--- config.mk ---
export PLATFORM = ihp-sg13g2
export DESIGN_NAME = ahb_burst_master
export DESIGN_NICKNAME = d
export VERILOG_FILES = /design/src/rtl/ahb_burst_master.sv
export SDC_FILE = /design/constraint.sdc
export NUM_CORES = 1
export LEC_CHECK = 0
export BUFFER_PORTS_ARGS = -buffer_cell sg13g2_buf_4
export CELL_PAD_IN_SITES_DETAIL_PLACEMENT = 1
export CELL_PAD_IN_SITES_GLOBAL_PLACEMENT = 2
export CORE_ASPECT_RATIO = 0.6
export CORE_MARGIN = 35
export CORE_UTILIZATION = 34
export CTS_CLUSTER_SIZE = 5
export DETAILED_ROUTE_END_ITERATION = 8
export GPL_ROUTABILITY_DRIVEN = 0
export PLACE_DENSITY_LB_ADDON = 0.1
export SYNTH_ARGS = -nofsm -noshare
export SYNTH_HDL_FRONTEND = slang
export SYNTH_SLANG_ARGS = --single-unit
--- constraint.sdc ---
create_clock -name hclk -period 3.4 [get_ports hclk]
set_input_delay 0.85 -clock hclk [delete_from_list [all_inputs] [get_ports hclk]]
set_output_delay 0.85 -clock hclk [all_outputs]
set_load 0.1 [all_outputs]
--- src/rtl/ahb_burst_master.sv ---
// AHB-Lite burst master: takes one SINGLE/INCR4/INCR8/INCR16 command at a time and drives the
// pipelined address/data phases, honouring slave wait states.
module ahb_burst_master #(
    parameter int unsigned ADDR_W = 32,
    parameter int unsigned DATA_W = 32
) (
    input  logic              hclk,
    input  logic              hreset,
    input  logic              cmd_valid,
    output logic              cmd_ready,
    input  logic              cmd_write,
    input  logic [ADDR_W-1:0] cmd_addr,
    input  logic [1:0]        cmd_burst,
    input  logic [2:0]        cmd_size,
    input  logic [DATA_W-1:0] wr_data,
    output logic              wr_ack,
    output logic [DATA_W-1:0] rd_data,
    output logic              rd_valid,
    output logic              done,
    output logic              cmd_err,
    input  logic              hr_readyout,
    input  logic [DATA_W-1:0] hr_data,
    output logic [ADDR_W-1:0] haddr,
    output logic [DATA_W-1:0] hwdata,
    output logic              hwrite,
    output logic              hready_in,
    output logic [1:0]        htrans,
    output logic [2:0]        hsize,
    output logic [2:0]        hburst
);

    localparam logic [2:0] MaxSize  = 3'($clog2(DATA_W / 8));
    localparam logic [1:0] TrIdle   = 2'd0;
    localparam logic [1:0] TrNonseq = 2'd2;
    localparam logic [1:0] TrSeq    = 2'd3;

    typedef enum logic [1:0] {StIdle, StAddr, StAddrData, StLastData} state_e;

    state_e            state_q;
    logic              cmd_ready_q, wr_ack_q, rd_valid_q, done_q, cmd_err_q;
    logic              hwrite_q, hready_in_q;
    logic [DATA_W-1:0] rd_data_q, hwdata_q;
    logic [ADDR_W-1:0] haddr_q;
    logic [1:0]        htrans_q;
    logic [2:0]        hsize_q, hburst_q;
    logic [3:0]        left_q;   // address phases still to issue after the one on the bus

    logic [4:0]        beats;
    logic [2:0]        hburst_map;
    logic [ADDR_W-1:0] align_mask;
    logic [12:0]       span_end;
    logic              cmd_bad;

    always_comb begin
        beats      = 5'd1;
        hburst_map = 3'd0;
        unique case (cmd_burst)
            2'd0: begin beats = 5'd1;  hburst_map = 3'd0; end
            2'd1: begin beats = 5'd4;  hburst_map = 3'd3; end
            2'd2: begin beats = 5'd8;  hburst_map = 3'd5; end
            2'd3: begin beats = 5'd16; hburst_map = 3'd7; end
        endcase
        align_mask = (ADDR_W'(1) << cmd_size) - ADDR_W'(1);
        // Last byte offset within the current 1 KB page; anything past 1023 crosses it.
        span_end   = 13'(cmd_addr[9:0]) + (13'(beats) << cmd_size) - 13'd1;
        cmd_bad    = (cmd_size > MaxSize) || ((cmd_addr & align_mask) != '0) ||
                     (span_end > 13'd1023);
    end

    always_ff @(posedge hclk or posedge hreset) begin
        if (hreset) begin
            state_q     <= StIdle;
            cmd_ready_q <= 1'b0;
            wr_ack_q    <= 1'b0;
            rd_valid_q  <= 1'b0;
            done_q      <= 1'b0;
            cmd_err_q   <= 1'b0;
            hwrite_q    <= 1'b0;
            hready_in_q <= 1'b0;
            rd_data_q   <= '0;
            hwdata_q    <= '0;
            haddr_q     <= '0;
            htrans_q    <= TrIdle;
            hsize_q     <= 3'd0;
            hburst_q    <= 3'd0;
            left_q      <= 4'd0;
        end else begin
            hready_in_q <= 1'b1;
            wr_ack_q    <= 1'b0;
            rd_valid_q  <= 1'b0;
            done_q      <= 1'b0;
            cmd_err_q   <= 1'b0;
            unique case (state_q)
                StIdle: begin
                    cmd_ready_q <= 1'b1;
                    if (cmd_valid && cmd_ready_q) begin
                        if (cmd_bad) begin
                            cmd_err_q <= 1'b1;
                        end else begin
                            state_q     <= StAddr;
                            cmd_ready_q <= 1'b0;
                            htrans_q    <= TrNonseq;
                            haddr_q     <= cmd_addr;
                            hwrite_q    <= cmd_write;
                            hsize_q     <= cmd_size;
                            hburst_q    <= hburst_map;
                            left_q      <= 4'(beats - 5'd1);
                        end
                    end
                end
                StAddr, StAddrData: begin
                    if (hr_readyout) begin
                        // In StAddrData the previous beat's data phase completes on this edge.
                        if (state_q == StAddrData && !hwrite_q) begin
                            rd_data_q  <= hr_data;
                            rd_valid_q <= 1'b1;
                        end
                        if (hwrite_q) begin
                            hwdata_q <= wr_data;
                            wr_ack_q <= 1'b1;
                        end
                        if (left_q == 4'd0) begin
                            htrans_q <= TrIdle;
                            state_q  <= StLastData;
                        end else begin
                            htrans_q <= TrSeq;
                            haddr_q  <= haddr_q + (ADDR_W'(1) << hsize_q);
                            left_q   <= left_q - 4'd1;
                            state_q  <= StAddrData;
                        end
                    end
                end
                StLastData: begin
                    if (hr_readyout) begin
                        if (!hwrite_q) begin
                            rd_data_q  <= hr_data;
                            rd_valid_q <= 1'b1;
                        end
                        done_q      <= 1'b1;
                        cmd_ready_q <= 1'b1;
                        state_q     <= StIdle;
                    end
                end
            endcase
        end
    end

    assign cmd_ready = cmd_ready_q;
    assign wr_ack    = wr_ack_q;
    assign rd_data   = rd_data_q;
    assign rd_valid  = rd_valid_q;
    assign done      = done_q;
    assign cmd_err   = cmd_err_q;
    assign haddr     = haddr_q;
    assign hwdata    = hwdata_q;
    assign hwrite    = hwrite_q;
    assign hready_in = hready_in_q;
    assign htrans    = htrans_q;
    assign hsize     = hsize_q;
    assign hburst    = hburst_q;

endmodule
==> impl_results.md, run 1 <==
- Hpwl dp: 31100 um
- Worst VDD drop: 0.00979 V
- Resized cells post-CTS: 0
- Detailed Routing Iterations Pass 1: 4
- Grt Metal4 use: 0%
- Final Max Slew Viols: 0
- Site row count: 37
- Critical path cell sequence: buf_4 -> buf_2 -> nor2b_1 -> a22oi_1 -> or2_1 -> a221oi_1 -> o21ai_1 -> o21ai_1 -> mux2_1 -> a221oi_1 -> buf_2 -> buf_1 -> buf_1 -> a21o_1 -> a22oi_1
- Die ar.: 66300 um2
- Final period util: 80.4%
- Max-cap violation count: 0
- Ports: 217
- Final setup TNS: 0 ns
- Failing checks: fanout limit
- CTS Root Cell: buf_8
- Routed Antenna Nets: 0
- Slowest stage delay, CP: 0.22 ns
- PortBufs: 216
- Worst Slack Setup Final: 0.666 ns
- Data required time of the critical path: 3.62 ns
- Worst-Skew Late Latency: 0.36 ns
- CP Data Arrival Time: 2.95 ns
- Final hold vios: 0
- Post-synth cell types: 39
- Pre-CTS setup slack: 0.279 ns
- Hold Crit Class: register to register
- Synth-to-Final Area Change: 39.0%
- Initial core utilization: 35.0%
- RSZ-0062 raised after global routing: false
- CTS tree: built
- Grt total ovfl: 0
- Die H: 214 um
- Final wirelength: 37600 um
- Setup repair bufs after CTS: 0
- Crit start category: input port
- Worst hold slack: 0.302 ns
- Die W: 310 um
- Register Area: 5730 um2
- CTS buffer count: 49
- Core Region: 33500 um2
- Fill cells: 2178
- Share of cells above drive strength 1: 29.2%
- Yosys warns: 1
- Vias post-DR: 5944
- Synthesized cell area: 11700 um2
- Reg clk slew, reported paths: 0.02 ns
- # Taps: 0
- Part of the Yosys area used for sequential elements: 48.9%
- Min Clock Period, post-route: 2.73 ns
- Clock Tree Buf Depth: 3
- Total GRT Usage: 7.23%
- Pins over their fanout limit: 1
- Metal3 layer usage reported by global route: 12.8%
- CP Capture Type: register
- Status: finished, violations left
- Syn_nets: 775
- Max Clock Freq: 366 MHz
- PwrDens: 592 nW/um2
- Delay-heaviest family, CP: compound AO/OA/AOI/OAI gates
- Pin count of the biggest net entering global routing: 17
- Area of the multi-input gates: 5130 um2
- Vias per inst: 6.17
- First-pass GRT wire length: 54500 um
- Syn avg cell area: 17.5 um2
- Ant diodes: 0
- Clock skew: 0.0113 ns
- Final setup violating endpoints: 0
- Final Net Count: 1060
- Hold buffer count at CTS: 0
- Worst-path fanout max: 7
- Vias in the first global route: 6740
- FF+latch count, synth: 117
- CP max stage cell: a22oi_1
- Mapped Cells: 669
- WS Path Type: input port to register
- Drc violations: 0
- Busiest grt layer: Metal2
- Initial antenna violation count: 0
- Worst slew pin tran: 0.533 ns
- Leakage: 1.13 uW
- DR iter-0 viols: 221
- Final Util: 48.7%
- Metal2 usage: 16.4%
- Buf+Inv Stages, Crit Path: 5
- Design Power: 9640 uW
- WL/cell: 39.0 um
- H-tree Lvls: 5
- Clock sink total: 117
- Slew margin rel.: 78.8%
[tightest hold or removal path, stage by stage (launching register included)]
cell and delay [ns]:
dfrbpq_1 0.18, o21ai_1 0.05, o21ai_1 0.04
[power by group]
part           internal [uW]  total (uW)  switching (uW)
logic                   1340        4560            3220
clock network           1400        1990             588
registers               2760        3090             335
total                   5500        9640            4150
[cells by family (layout without fill, tap and decap cells)]
logic type	after synthesis	in the layout	synth area share, %
and+or+nand+nor	211	211	16.6
muxes	76	76	11.8
buffers and inverters	90	384	7.38
xor gates and xnor gates	10	10	1.24
DFF	117	117	48.9
other	1	1	0.0619
AOI/OAI and AO/OA	164	164	14.1
[sequential cells by signal (all words and copies together), names as in the netlist]
signal and cells:
htrans 2, hwrite 1, hwdata 32, cmd_ready 1, left_q 4, hburst 3
rd_data 32, cmd_err 1, wr_ack 1, hready_in 1, state_q 2, haddr 32
hsize 3, rd_valid 1, done 1
[layout by cell type, fill, tap and decap left out, types with 2 or more instances in the layout]
cell | Yosys | final
xnor2_1 | 6 | 6
and2_1 | 19 | 19
a221oi_1 | 12 | 12
a21oi_1 | 40 | 40
buf_1 | 27 | 62
a22oi_1 | 27 | 27
nor2b_1 | 18 | 18
nand2b_1 | 11 | 11
xor2_1 | 4 | 4
and4_1 | 3 | 3
nand4_1 | 12 | 12
nand2_1 | 32 | 32
and3_1 | 12 | 12
buf_16 | 1 | 16
or2_1 | 8 | 8
buf_4 | 8 | 216
nand3b_1 | 5 | 5
nor3_1 | 13 | 13
buf_8 | 11 | 34
inv_1 | 39 | 50
mux2_1 | 75 | 75
a21o_1 | 13 | 13
or4_1 | 2 | 2
buf_2 | 4 | 6
o21ai_1 | 71 | 71
nor2_1 | 35 | 35
nor4_1 | 6 | 6
dfrbpq_1 | 117 | 117
nand3_1 | 28 | 28
[cell usage after synthesis (all sizes together)]
cell type	instances	area, um2
and2	19	172
and4	3	43.5
inv	39	212
nand3	28	254
nor2b	19	176
mux2	76	1380
nand2b	12	114
a21o	13	165
a221oi	12	174
tiehi	1	7.26
nor3	14	134
buf	51	653
nor4	6	65.3
nand4	12	131
a22oi	27	293
nand3b	5	63.5
xor2	4	58.1
and3	13	165
or2	8	72.6
xnor2	6	87.1
dfrbpq	117	5730
nor2	36	265
or4	3	45.4
o21ai	71	644
a21oi	41	377
nand2	33	243
[through the flow]
step	std cells	cell area, um2
6_report	963	16300
5_1_grt	963	16300
4_1_cts	963	16300
3_5_place_dp	903	14700
3_3_place_gp	903	14700
2_1_floorplan	669	11700
[cell type report]
class,count,area share (%)
Clock buffer,49,9.23
Clock inverter,11,0.367
Inverter,39,1.30
Multi-Input combinational cell,461,31.4
Sequential cell,117,35.2
Tie cell,1,0.0445
Timing Repair Buffer,285,22.5
[path summary, 6_finish.rpt]
kind                                    to          from  slack (ns)  depth (start not counted)
worst min-delay path             left_q[1]     left_q[1]        0.30                          2
max in group asynchronous        left_q[1]        hreset        1.85                          5
worst max register to register   haddr[31]      hsize[1]        0.84                         11
min in group asynchronous       hwdata[29]        hreset        0.89                          2
worst min register to register   left_q[1]     left_q[1]        0.30                          2
worst max-delay path             haddr[28]  cmd_burst[1]        0.67                         15
[per-layer routing]
| layer | up-vias | routed length, um |
|---|---|---|
| Metal5 | - | 0 |
| Metal4 | 0 | 146 |
| Metal3 | 41 | 18000 |
| Metal2 | 2877 | 19400 |
| Metal1 | 3026 | - |
(Power assumes the default switching activity.)
==> run 2: changes to the inputs <==
Settings changed: ABC_AREA set to 1, CORE_UTILIZATION 34 to 30.
Clock period 3.4 ns to 2.3 ns, I/O delays scaled along.
==> run 2 against run 1 <==
  * The run ends with fanout limit, setup timing unresolved
  * Clock power increased by 48%
  * Via count decreased by 1.3%
  * Cell area increased by 6.4%
==> impl_results.md, run 2 <==
- Status: finished, violations left (unchanged)
- Failing checks: fanout limit, setup timing (was fanout limit)
- Share of cells above drive strength 1: 36.3% (was 29.2%)
- Synth area leader: dfrbpq_1 (unchanged)
- CP Data Arrival Time: 2.83 ns (was 2.95 ns)
- Max-cap violation count: 0 (unchanged)
- Core Region: 34100 um2 (was 33500 um2)
- Final hold vios: 0 (unchanged)
- Crit start category: register (was input port)
- Final Max Slew Viols: 0 (unchanged)
- Syn_nets: 736 (was 775)
- PwrDens: 870 nW/um2 (was 592 nW/um2)
- Most common cell after layout, fill and taps aside: buf_4 (unchanged)
- H-tree Lvls: 5 (unchanged)
- Die H: 216 um (was 214 um)
- Final setup violating endpoints: 20 (was 0)
- Max Clock Freq: 387 MHz
- Worst slew pin tran: 0.384 ns (was 0.533 ns)
- Crit path top cell by count: nand2_2
- WL/cell: 35.1 um (was 39.0 um)
- Total GRT Usage: 7.17% (was 7.23%)
- CP max stage cell: dfrbpq_2 (was a22oi_1)
- Hpwl dp: 29800 um (was 31100 um)
- Power share of the sequential group: 30.5% (was 32.1%)
- Die W: 314 um (was 310 um)
- Clock skew: 0.00517 ns (was 0.0113 ns)
- Data required time of the critical path: 2.54 ns (was 3.62 ns)
- CP Capture Type: register (unchanged)
- Vias post-DR: 5867 (was 5944)
- P_sw: 6450 uW (was 4150 uW)
- Slew margin rel.: 84.7% (was 78.8%)
- Part of the Yosys area used for sequential elements: 53.5% (was 48.9%)
- Synthesized cell area: 10700 um2 (was 11700 um2)
- Worst-Skew Late Latency: 0.36 ns (about the same)
- Synth cell count leaders: dfrbpq_1 (117), nand2_1 (80), mux2_1 (67), a21oi_1 (65), inv_1 (64) (was dfrbpq_1 (117), mux2_1 (75), o21ai_1 (71), a21oi_1 (40), inv_1 (39))
- Reg clk slew, reported paths: 0.02 ns (about the same)
- Count leader, synth: dfrbpq_1 (unchanged)
- Synth Flop Type: dfrbpq_1 (unchanged)
- Final Net Count: 1176 (was 1060)
- Pin count of the biggest net entering global routing: 17 (unchanged)
- CTS buffer count: 49 (unchanged)
- Initial antenna violation count: 0 (unchanged)
- # Taps: 0 (unchanged)
- Clock sink total: 117 (unchanged)
- DR top layer: Metal4 (unchanged)
- Buf+Inv Stages, Crit Path: 2 (was 5)
- Most area-consuming cells after synthesis: dfrbpq_1 (54%), mux2_1 (11%), a21oi_1 (5.5%) (was dfrbpq_1 (49%), mux2_1 (12%), o21ai_1 (5.5%))
- Hold buffer count at CTS: 0 (unchanged)
- Vias in the first global route: 6817 (was 6740)
- CTS Root Cell: buf_8 (unchanged)
- Worst VDD drop: 0.0217 V (was 0.00979 V)
- First-pass GRT wire length: 54300 um (was 54500 um)
- Sw frac: 42.7% (was 43.0%)
- Hold Crit Class: register to register (unchanged)
- RSZ-0062 raised after global routing: true (was false)
- Slowest stage delay, CP: 0.21 ns (was 0.22 ns)
- Post-synth cell types: 30 (was 39)
- Die ar.: 67900 um2 (was 66300 um2)
- Detailed Routing Iterations Pass 1: 4 (unchanged)
- Wire length on Metal2: 20400 um (was 19400 um)
- Synth-to-Final Area Change: 61.9% (was 39.0%)
- Initial core utilization: 31.4% (was 35.0%)
- Pre-CTS setup slack: -0.383 ns (was 0.279 ns)
- Grt total ovfl: 0 (unchanged)
- Metal3 routed WL: 17300 um (was 18000 um)
- Ant diodes: 0 (unchanged)
- Metal4 Routed Length: 192 um (was 146 um)
- FF+latch count, synth: 117 (unchanged)
- Internal: 8640 uW (was 5500 uW)
- DR iter-0 viols: 222 (was 221)
- Mapped Cells: 630 (was 669)
- Share of the synthesized area in the top cell type: 53.5% (was 48.9%)
- Vias per inst: 5.43 (was 6.17)
- Min Clock Period, post-route: 2.59 ns
- Worst hold slack: 0.298 ns (was 0.302 ns)
- Worst Slack Setup Final: -0.285 ns (was 0.666 ns)
- PortBufs: 216 (unchanged)
- Commonest cells after routing, fill and taps aside: buf_4 (217), buf_1 (167), dfrbpq_1 (112), inv_1 (69), mux2_1 (67) (was buf_4 (216), dfrbpq_1 (117), mux2_1 (75), o21ai_1 (71), buf_1 (62))
- Yosys warns: 1 (unchanged)
- Delay-heaviest family, CP: simple AND/OR/NAND/NOR gates (was compound AO/OA/AOI/OAI gates)
- Clock Tree Buf Depth: 3 (unchanged)
- Pins over their fanout limit: 1 (unchanged)
- Worst-path fanout max: 4 (was 7)
- Drc violations: 0 (unchanged)
- Comb pwr share: 50.0% (was 47.3%)
- WS Path Type: register to register (was input port to register)
- Final wirelength: 37900 um (was 37600 um)
- Ports: 217 (unchanged)
- Final period util: 112%
- Routed Antenna Nets: 0 (unchanged)
- Leakage: 1.11 uW (was 1.13 uW)
- Syn avg cell area: 17.0 um2 (was 17.5 um2)
- Site row count: 37 (unchanged)
- Clock power frac: 19.5% (was 20.6%)
- CTS tree: built (unchanged)
run 2: changes by cell type after synthesis, moves of 10 or more:
cell and delta:
a221oi_1 -12, a22oi_1 -22, a21oi_1 +25, buf_1 -10, nor2_1 +11, nand2_1 +48
buf_8 -10, o21ai_1 -27, inv_1 +25, and2_1 -18
run 2: power groups by stage:
stage,Combinational [uW],Sequential [uW],Clock (uW)
global placement,6910,4580,0
CTS,7300,4600,2970
global route,7980,4690,3090
floorplan,1920,7610,0
detailed placement,6980,4600,0
finish,7550,4600,2950
run 2: cell type report:
class,instances,area (um2)
Multi-Input combinational cell,416,4630
Sequential cell,117,5740
Inverter,69,448
Clock inverter,11,59.9
Fill cell,2242,16800
Tie cell,1,7.26
Clock buffer,50,1510
Timing Repair Buffer,416,4940
run 2: cell families after synthesis:
kind of cell / after synthesis / share of synthesized area, %
multiplexers: 67 / 11.3
flip-flops: 117 / 53.5
AND/OR/NAND/NOR: 213 / 16.6
other: 1 / 0.0678
AO/OA/AOI/OAI: 120 / 10.4
buffers and inverters: 96 / 5.86
XOR/XNOR: 16 / 2.17
run 2: worst paths after layout:
check / start / to / slack, ns / cells after the start
worst min register to register: hburst[2] / hburst[2] / 0.30 / 2
worst max register to register: hsize[0] / haddr[28] / -0.29 / 26
max in group asynchronous: hreset / left_q[1] / 1.24 / 4
min in group asynchronous: hreset / state_q[0] / 0.49 / 2
worst min-delay path: hburst[2] / hburst[2] / 0.30 / 2
worst max-delay path: hsize[0] / haddr[28] / -0.29 / 26
run 2: what timing repair did:
item / 4_1_cts / 5_1_grt
endpoints found under the setup margin: 9 / 43
pin swaps: 6 / 39
resized for setup: 4 / 70
setup buffers: 91 / 27
run 2: layer usage:
metal | vias up | global-route usage, %
Metal5 | - | 0
Metal4 | 0 | 0.0552
Metal3 | 36 | 12.2
Metal2 | 2761 | 16.9
Metal1 | 3070 | -
run 2: per-stage QoR:
| stage | power [uW] | std cells | area [um2] | utilization, % | TNS, ns |
|---|---|---|---|---|---|
| global placement | 11500 | 926 | 14700 | 43.1 | -12.83 |
| global route | 15800 | 1080 | 17300 | 50.9 | -8.69 |
| detailed placement | 11600 | 926 | 14700 | 43.1 | -14.78 |
| CTS | 14900 | 1078 | 16900 | 49.7 | -0.502 |
| floorplan | 9530 | 630 | 11100 | - | -2.32 |
| finish | 15100 | 1080 | 17300 | 50.9 | -2.99 |
run 2: worst register-to-register path: cells and delay by family (launching register included):
kind	cells	stage delay, ns
AOI/OAI and AO/OA	1	0.20
buffers and inverters	2	0.20
DFF	1	0.21
and+or+nand+nor	23	1.85
==> run 3: changes to the inputs <==
==> constraint.sdc (replaced) <==
create_clock -name hclk -period 2.3 [get_ports hclk]
set_input_delay 0.345 -clock hclk [delete_from_list [all_inputs] [get_ports hclk]]
set_output_delay 0.345 -clock hclk [all_outputs]
set_load 0.1 [all_outputs]
==> run 3 against run 2 <==
  * Clock power barely moved
  * Clock skew rose by 0.0028 ns
  * Register-to-register slack improved by 0.15 ns
  * Critical endpoint is now haddr[7]
  * Die area did not move
  * Sequential power barely moved
  * The flow still finishes with violations (fanout limit, setup timing)
  * Sequential share of layout area rose by 1.6 points
  * Sequential cell count did not move
  * Non-clock buffer count fell by 53
  * Global-route usage fell by 0.34 points
  * Cell count fell by 4.7%
  * Setup slack improved by 0.15 ns
==> impl_results.md, run 3 (synthesized netlist as in run 2, its figures left out) <==
- Status: finished, violations left (unchanged)
- Failing checks: fanout limit, setup timing (unchanged)
- Final wirelength: 35800 um (was 37900 um)
- Die ar.: 67900 um2 (unchanged)
- Die W: 314 um (unchanged)
- Worst setup path start: hsize[0] (unchanged)
- Clock power frac: 20.2% (was 19.5%)
- Final period util: 106% (was 112%)
- CP Data Arrival Time: 2.67 ns (was 2.83 ns)
- Vias post-DR: 5728 (was 5867)
- H-tree Lvls: 5 (unchanged)
- Synth-to-Final Area Change: 54.3% (was 61.9%)
- CP max stage cell: dfrbpq_2 (unchanged)
- R2r worst-path depth: 32 (was 26)
- Ports: 217 (unchanged)
- Core Region: 34100 um2 (unchanged)
- Share of cells above drive strength 1: 33.1% (was 36.3%)
- Slew margin rel.: 84.8% (was 84.7%)
- P_sw: 6200 uW (was 6450 uW)
- Power share of the sequential group: 31.7% (was 30.5%)
- Initial core utilization: 31.4% (unchanged)
- Worst slew pin tran: 0.381 ns (was 0.384 ns)
- WS Path Type: register to register (unchanged)
- Hold Crit Class: input port to register (was register to register)
- Comb pwr share: 48.2% (was 50.0%)
- Sw frac: 42.7% (about the same)
- Site row count: 37 (unchanged)
- # Taps: 0 (unchanged)
- Routed Antenna Nets: 0 (unchanged)
- Crit start category: register (unchanged)
- Total GRT Usage: 6.84% (was 7.17%)
- Final Max Slew Viols: 0 (unchanged)
- DR top layer: Metal4 (unchanged)
- Reg2reg setup slack: -0.13 ns (was -0.29 ns)
- Most common cell after layout, fill and taps aside: buf_4 (unchanged)
- Hpwl dp: 29700 um (was 29800 um)
- Slowest stage delay, CP: 0.23 ns (was 0.21 ns)
- Data required time of the critical path: 2.54 ns (about the same)
- Placed Area: 14600 um2 (was 14700 um2)
- Crit path top cell by count: buf_1 (was nand2_2)
- Die H: 216 um (unchanged)
- Reg2reg start: hsize[0] (unchanged)
- Clock skew: 0.00794 ns (was 0.00517 ns)
- Final Net Count: 1123 (was 1176)
- First-pass GRT wire length: 51900 um (was 54300 um)
- Worst-Skew Late Latency: 0.36 ns (about the same)
- Detailed Routing Iterations Pass 1: 4 (unchanged)
- DR iter-0 viols: 160 (was 222)
- CP Capture Type: register (unchanged)
- Max Clock Freq: 411 MHz (was 387 MHz)
- Final hold vios: 0 (unchanged)
- Leakage: 1.15 uW (was 1.11 uW)
- Max-cap violation count: 0 (unchanged)
- Hold buffer count at CTS: 0 (unchanged)
- Final Non-Filler Cells: 1029 (was 1080)
- Reg2reg end: haddr[7] (was haddr[28])
- Ant diodes: 0 (unchanged)
- Reg clk slew, reported paths: 0.03 ns (was 0.02 ns)
- Drc violations: 0 (unchanged)
- Initial antenna violation count: 0 (unchanged)
- Pin count of the biggest net entering global routing: 17 (unchanged)
- CTS buffer count: 49 (unchanged)
- Vias per inst: 5.57 (was 5.43)
- Worst VDD drop: 0.0140 V (was 0.0217 V)
- CTS tree: built (unchanged)
- Worst Slack Setup Final: -0.132 ns (was -0.285 ns)
- Grt total ovfl: 0 (unchanged)
- Clock sink total: 117 (unchanged)
- Internal: 8340 uW (was 8640 uW)
- Worst-path fanout max: 4 (unchanged)
- Metal4 Routed Length: 215 um (was 192 um)
- Clock Tree Buf Depth: 3 (unchanged)
- Vias in the first global route: 6556 (was 6817)
- RSZ-0062 raised after global routing: true (unchanged)
- Cells after DPL: 939 (was 926)
- Final setup violating endpoints: 9 (was 20)
- WL/cell: 34.8 um (was 35.1 um)
- Metal3 routed WL: 16700 um (was 17300 um)
- PwrDens: 880 nW/um2 (was 870 nW/um2)
- Setup crit end: haddr[7] (was haddr[28])
- Pins over their fanout limit: 1 (unchanged)
- Commonest cells after routing, fill and taps aside: buf_4 (219), buf_1 (131), dfrbpq_1 (112), nand2_1 (74), inv_1 (72) (was buf_4 (217), buf_1 (167), dfrbpq_1 (112), inv_1 (69), mux2_1 (67))
- Design area: 16500 um2 (was 17300 um2)
- CTS Root Cell: buf_8 (unchanged)
- Min Clock Period, post-route: 2.43 ns (was 2.59 ns)
- PortBufs: 216 (unchanged)
- Wire length on Metal2: 18900 um (was 20400 um)
-- run 3: worst min path at each step --
stage                start          to  depth (start not counted)
3_5_place_dp     hburst[2]   hburst[2]                          2
2_1_floorplan   state_q[1]        done                          2
3_3_place_gp     hburst[1]   hburst[1]                          2
5_1_grt        hr_readyout  state_q[1]                          2
6_report       hr_readyout  state_q[1]                          2
4_1_cts        hr_readyout  state_q[1]                          2
-- run 3: routing by layer --
metal | track usage, % | vias to the layer above
Metal1 | - | 2971
Metal4 | 0 | 0
Metal2 | 16.0 | 2717
Metal5 | 0 | -
Metal3 | 11.7 | 40
-- run 3: power by group through the flow --
stage	combinational [uW]	sequential, uW	clock [uW]
after floorplan	1710	7610	0
final	7000	4610	2930
after global routing	7410	4700	3080
after global placement	6900	4590	0
after CTS	7010	4610	2970
after detailed placement	6950	4620	0
-- run 3: layout make-up --
cell class                 instances  area [um2]
tie                                1        7.26
inverter                          69         397
sequential                       117        5740
fill                            2309       17600
clock buffer                      52        1530
multi-input combinational        416        4480
clock inverter                    11        59.9
timing repair buffer             363        4310
-- run 3: critical path, delay by kind of cell (launching register included) --
kind	cells	cell delay [ns]
buffers and inverters	15	0.98
and+or+nand+nor	12	0.66
DFF	1	0.23
AOI/OAI and AO/OA	5	0.42
-- run 3: stage by stage --
step | setup slack [ns] | TNS (ns) | power, uW | utilization (%) | hold WS, ns
6_report | -0.132 | -0.521 | 14500 | 48.5 | 0.147
5_1_grt | -0.383 | -3.89 | 15200 | 48.5 | 0.124
4_1_cts | -0.0256 | -0.0489 | 14600 | 48.1 | 0.129
3_5_place_dp | -0.133 | -3.34 | 11600 | 42.9 | 0.290
3_3_place_gp | -0.0887 | -1.78 | 11500 | 42.9 | 0.295
2_1_floorplan | -0.160 | -1.05 | 9320 | - | 0.283
-- run 3: repair_timing --
item / CTS / global route
pin swaps: 3 / 12
endpoints found under the setup margin: 8 / 23
setup buffers: 27 / 10
gates resized for setup: 2 / 27
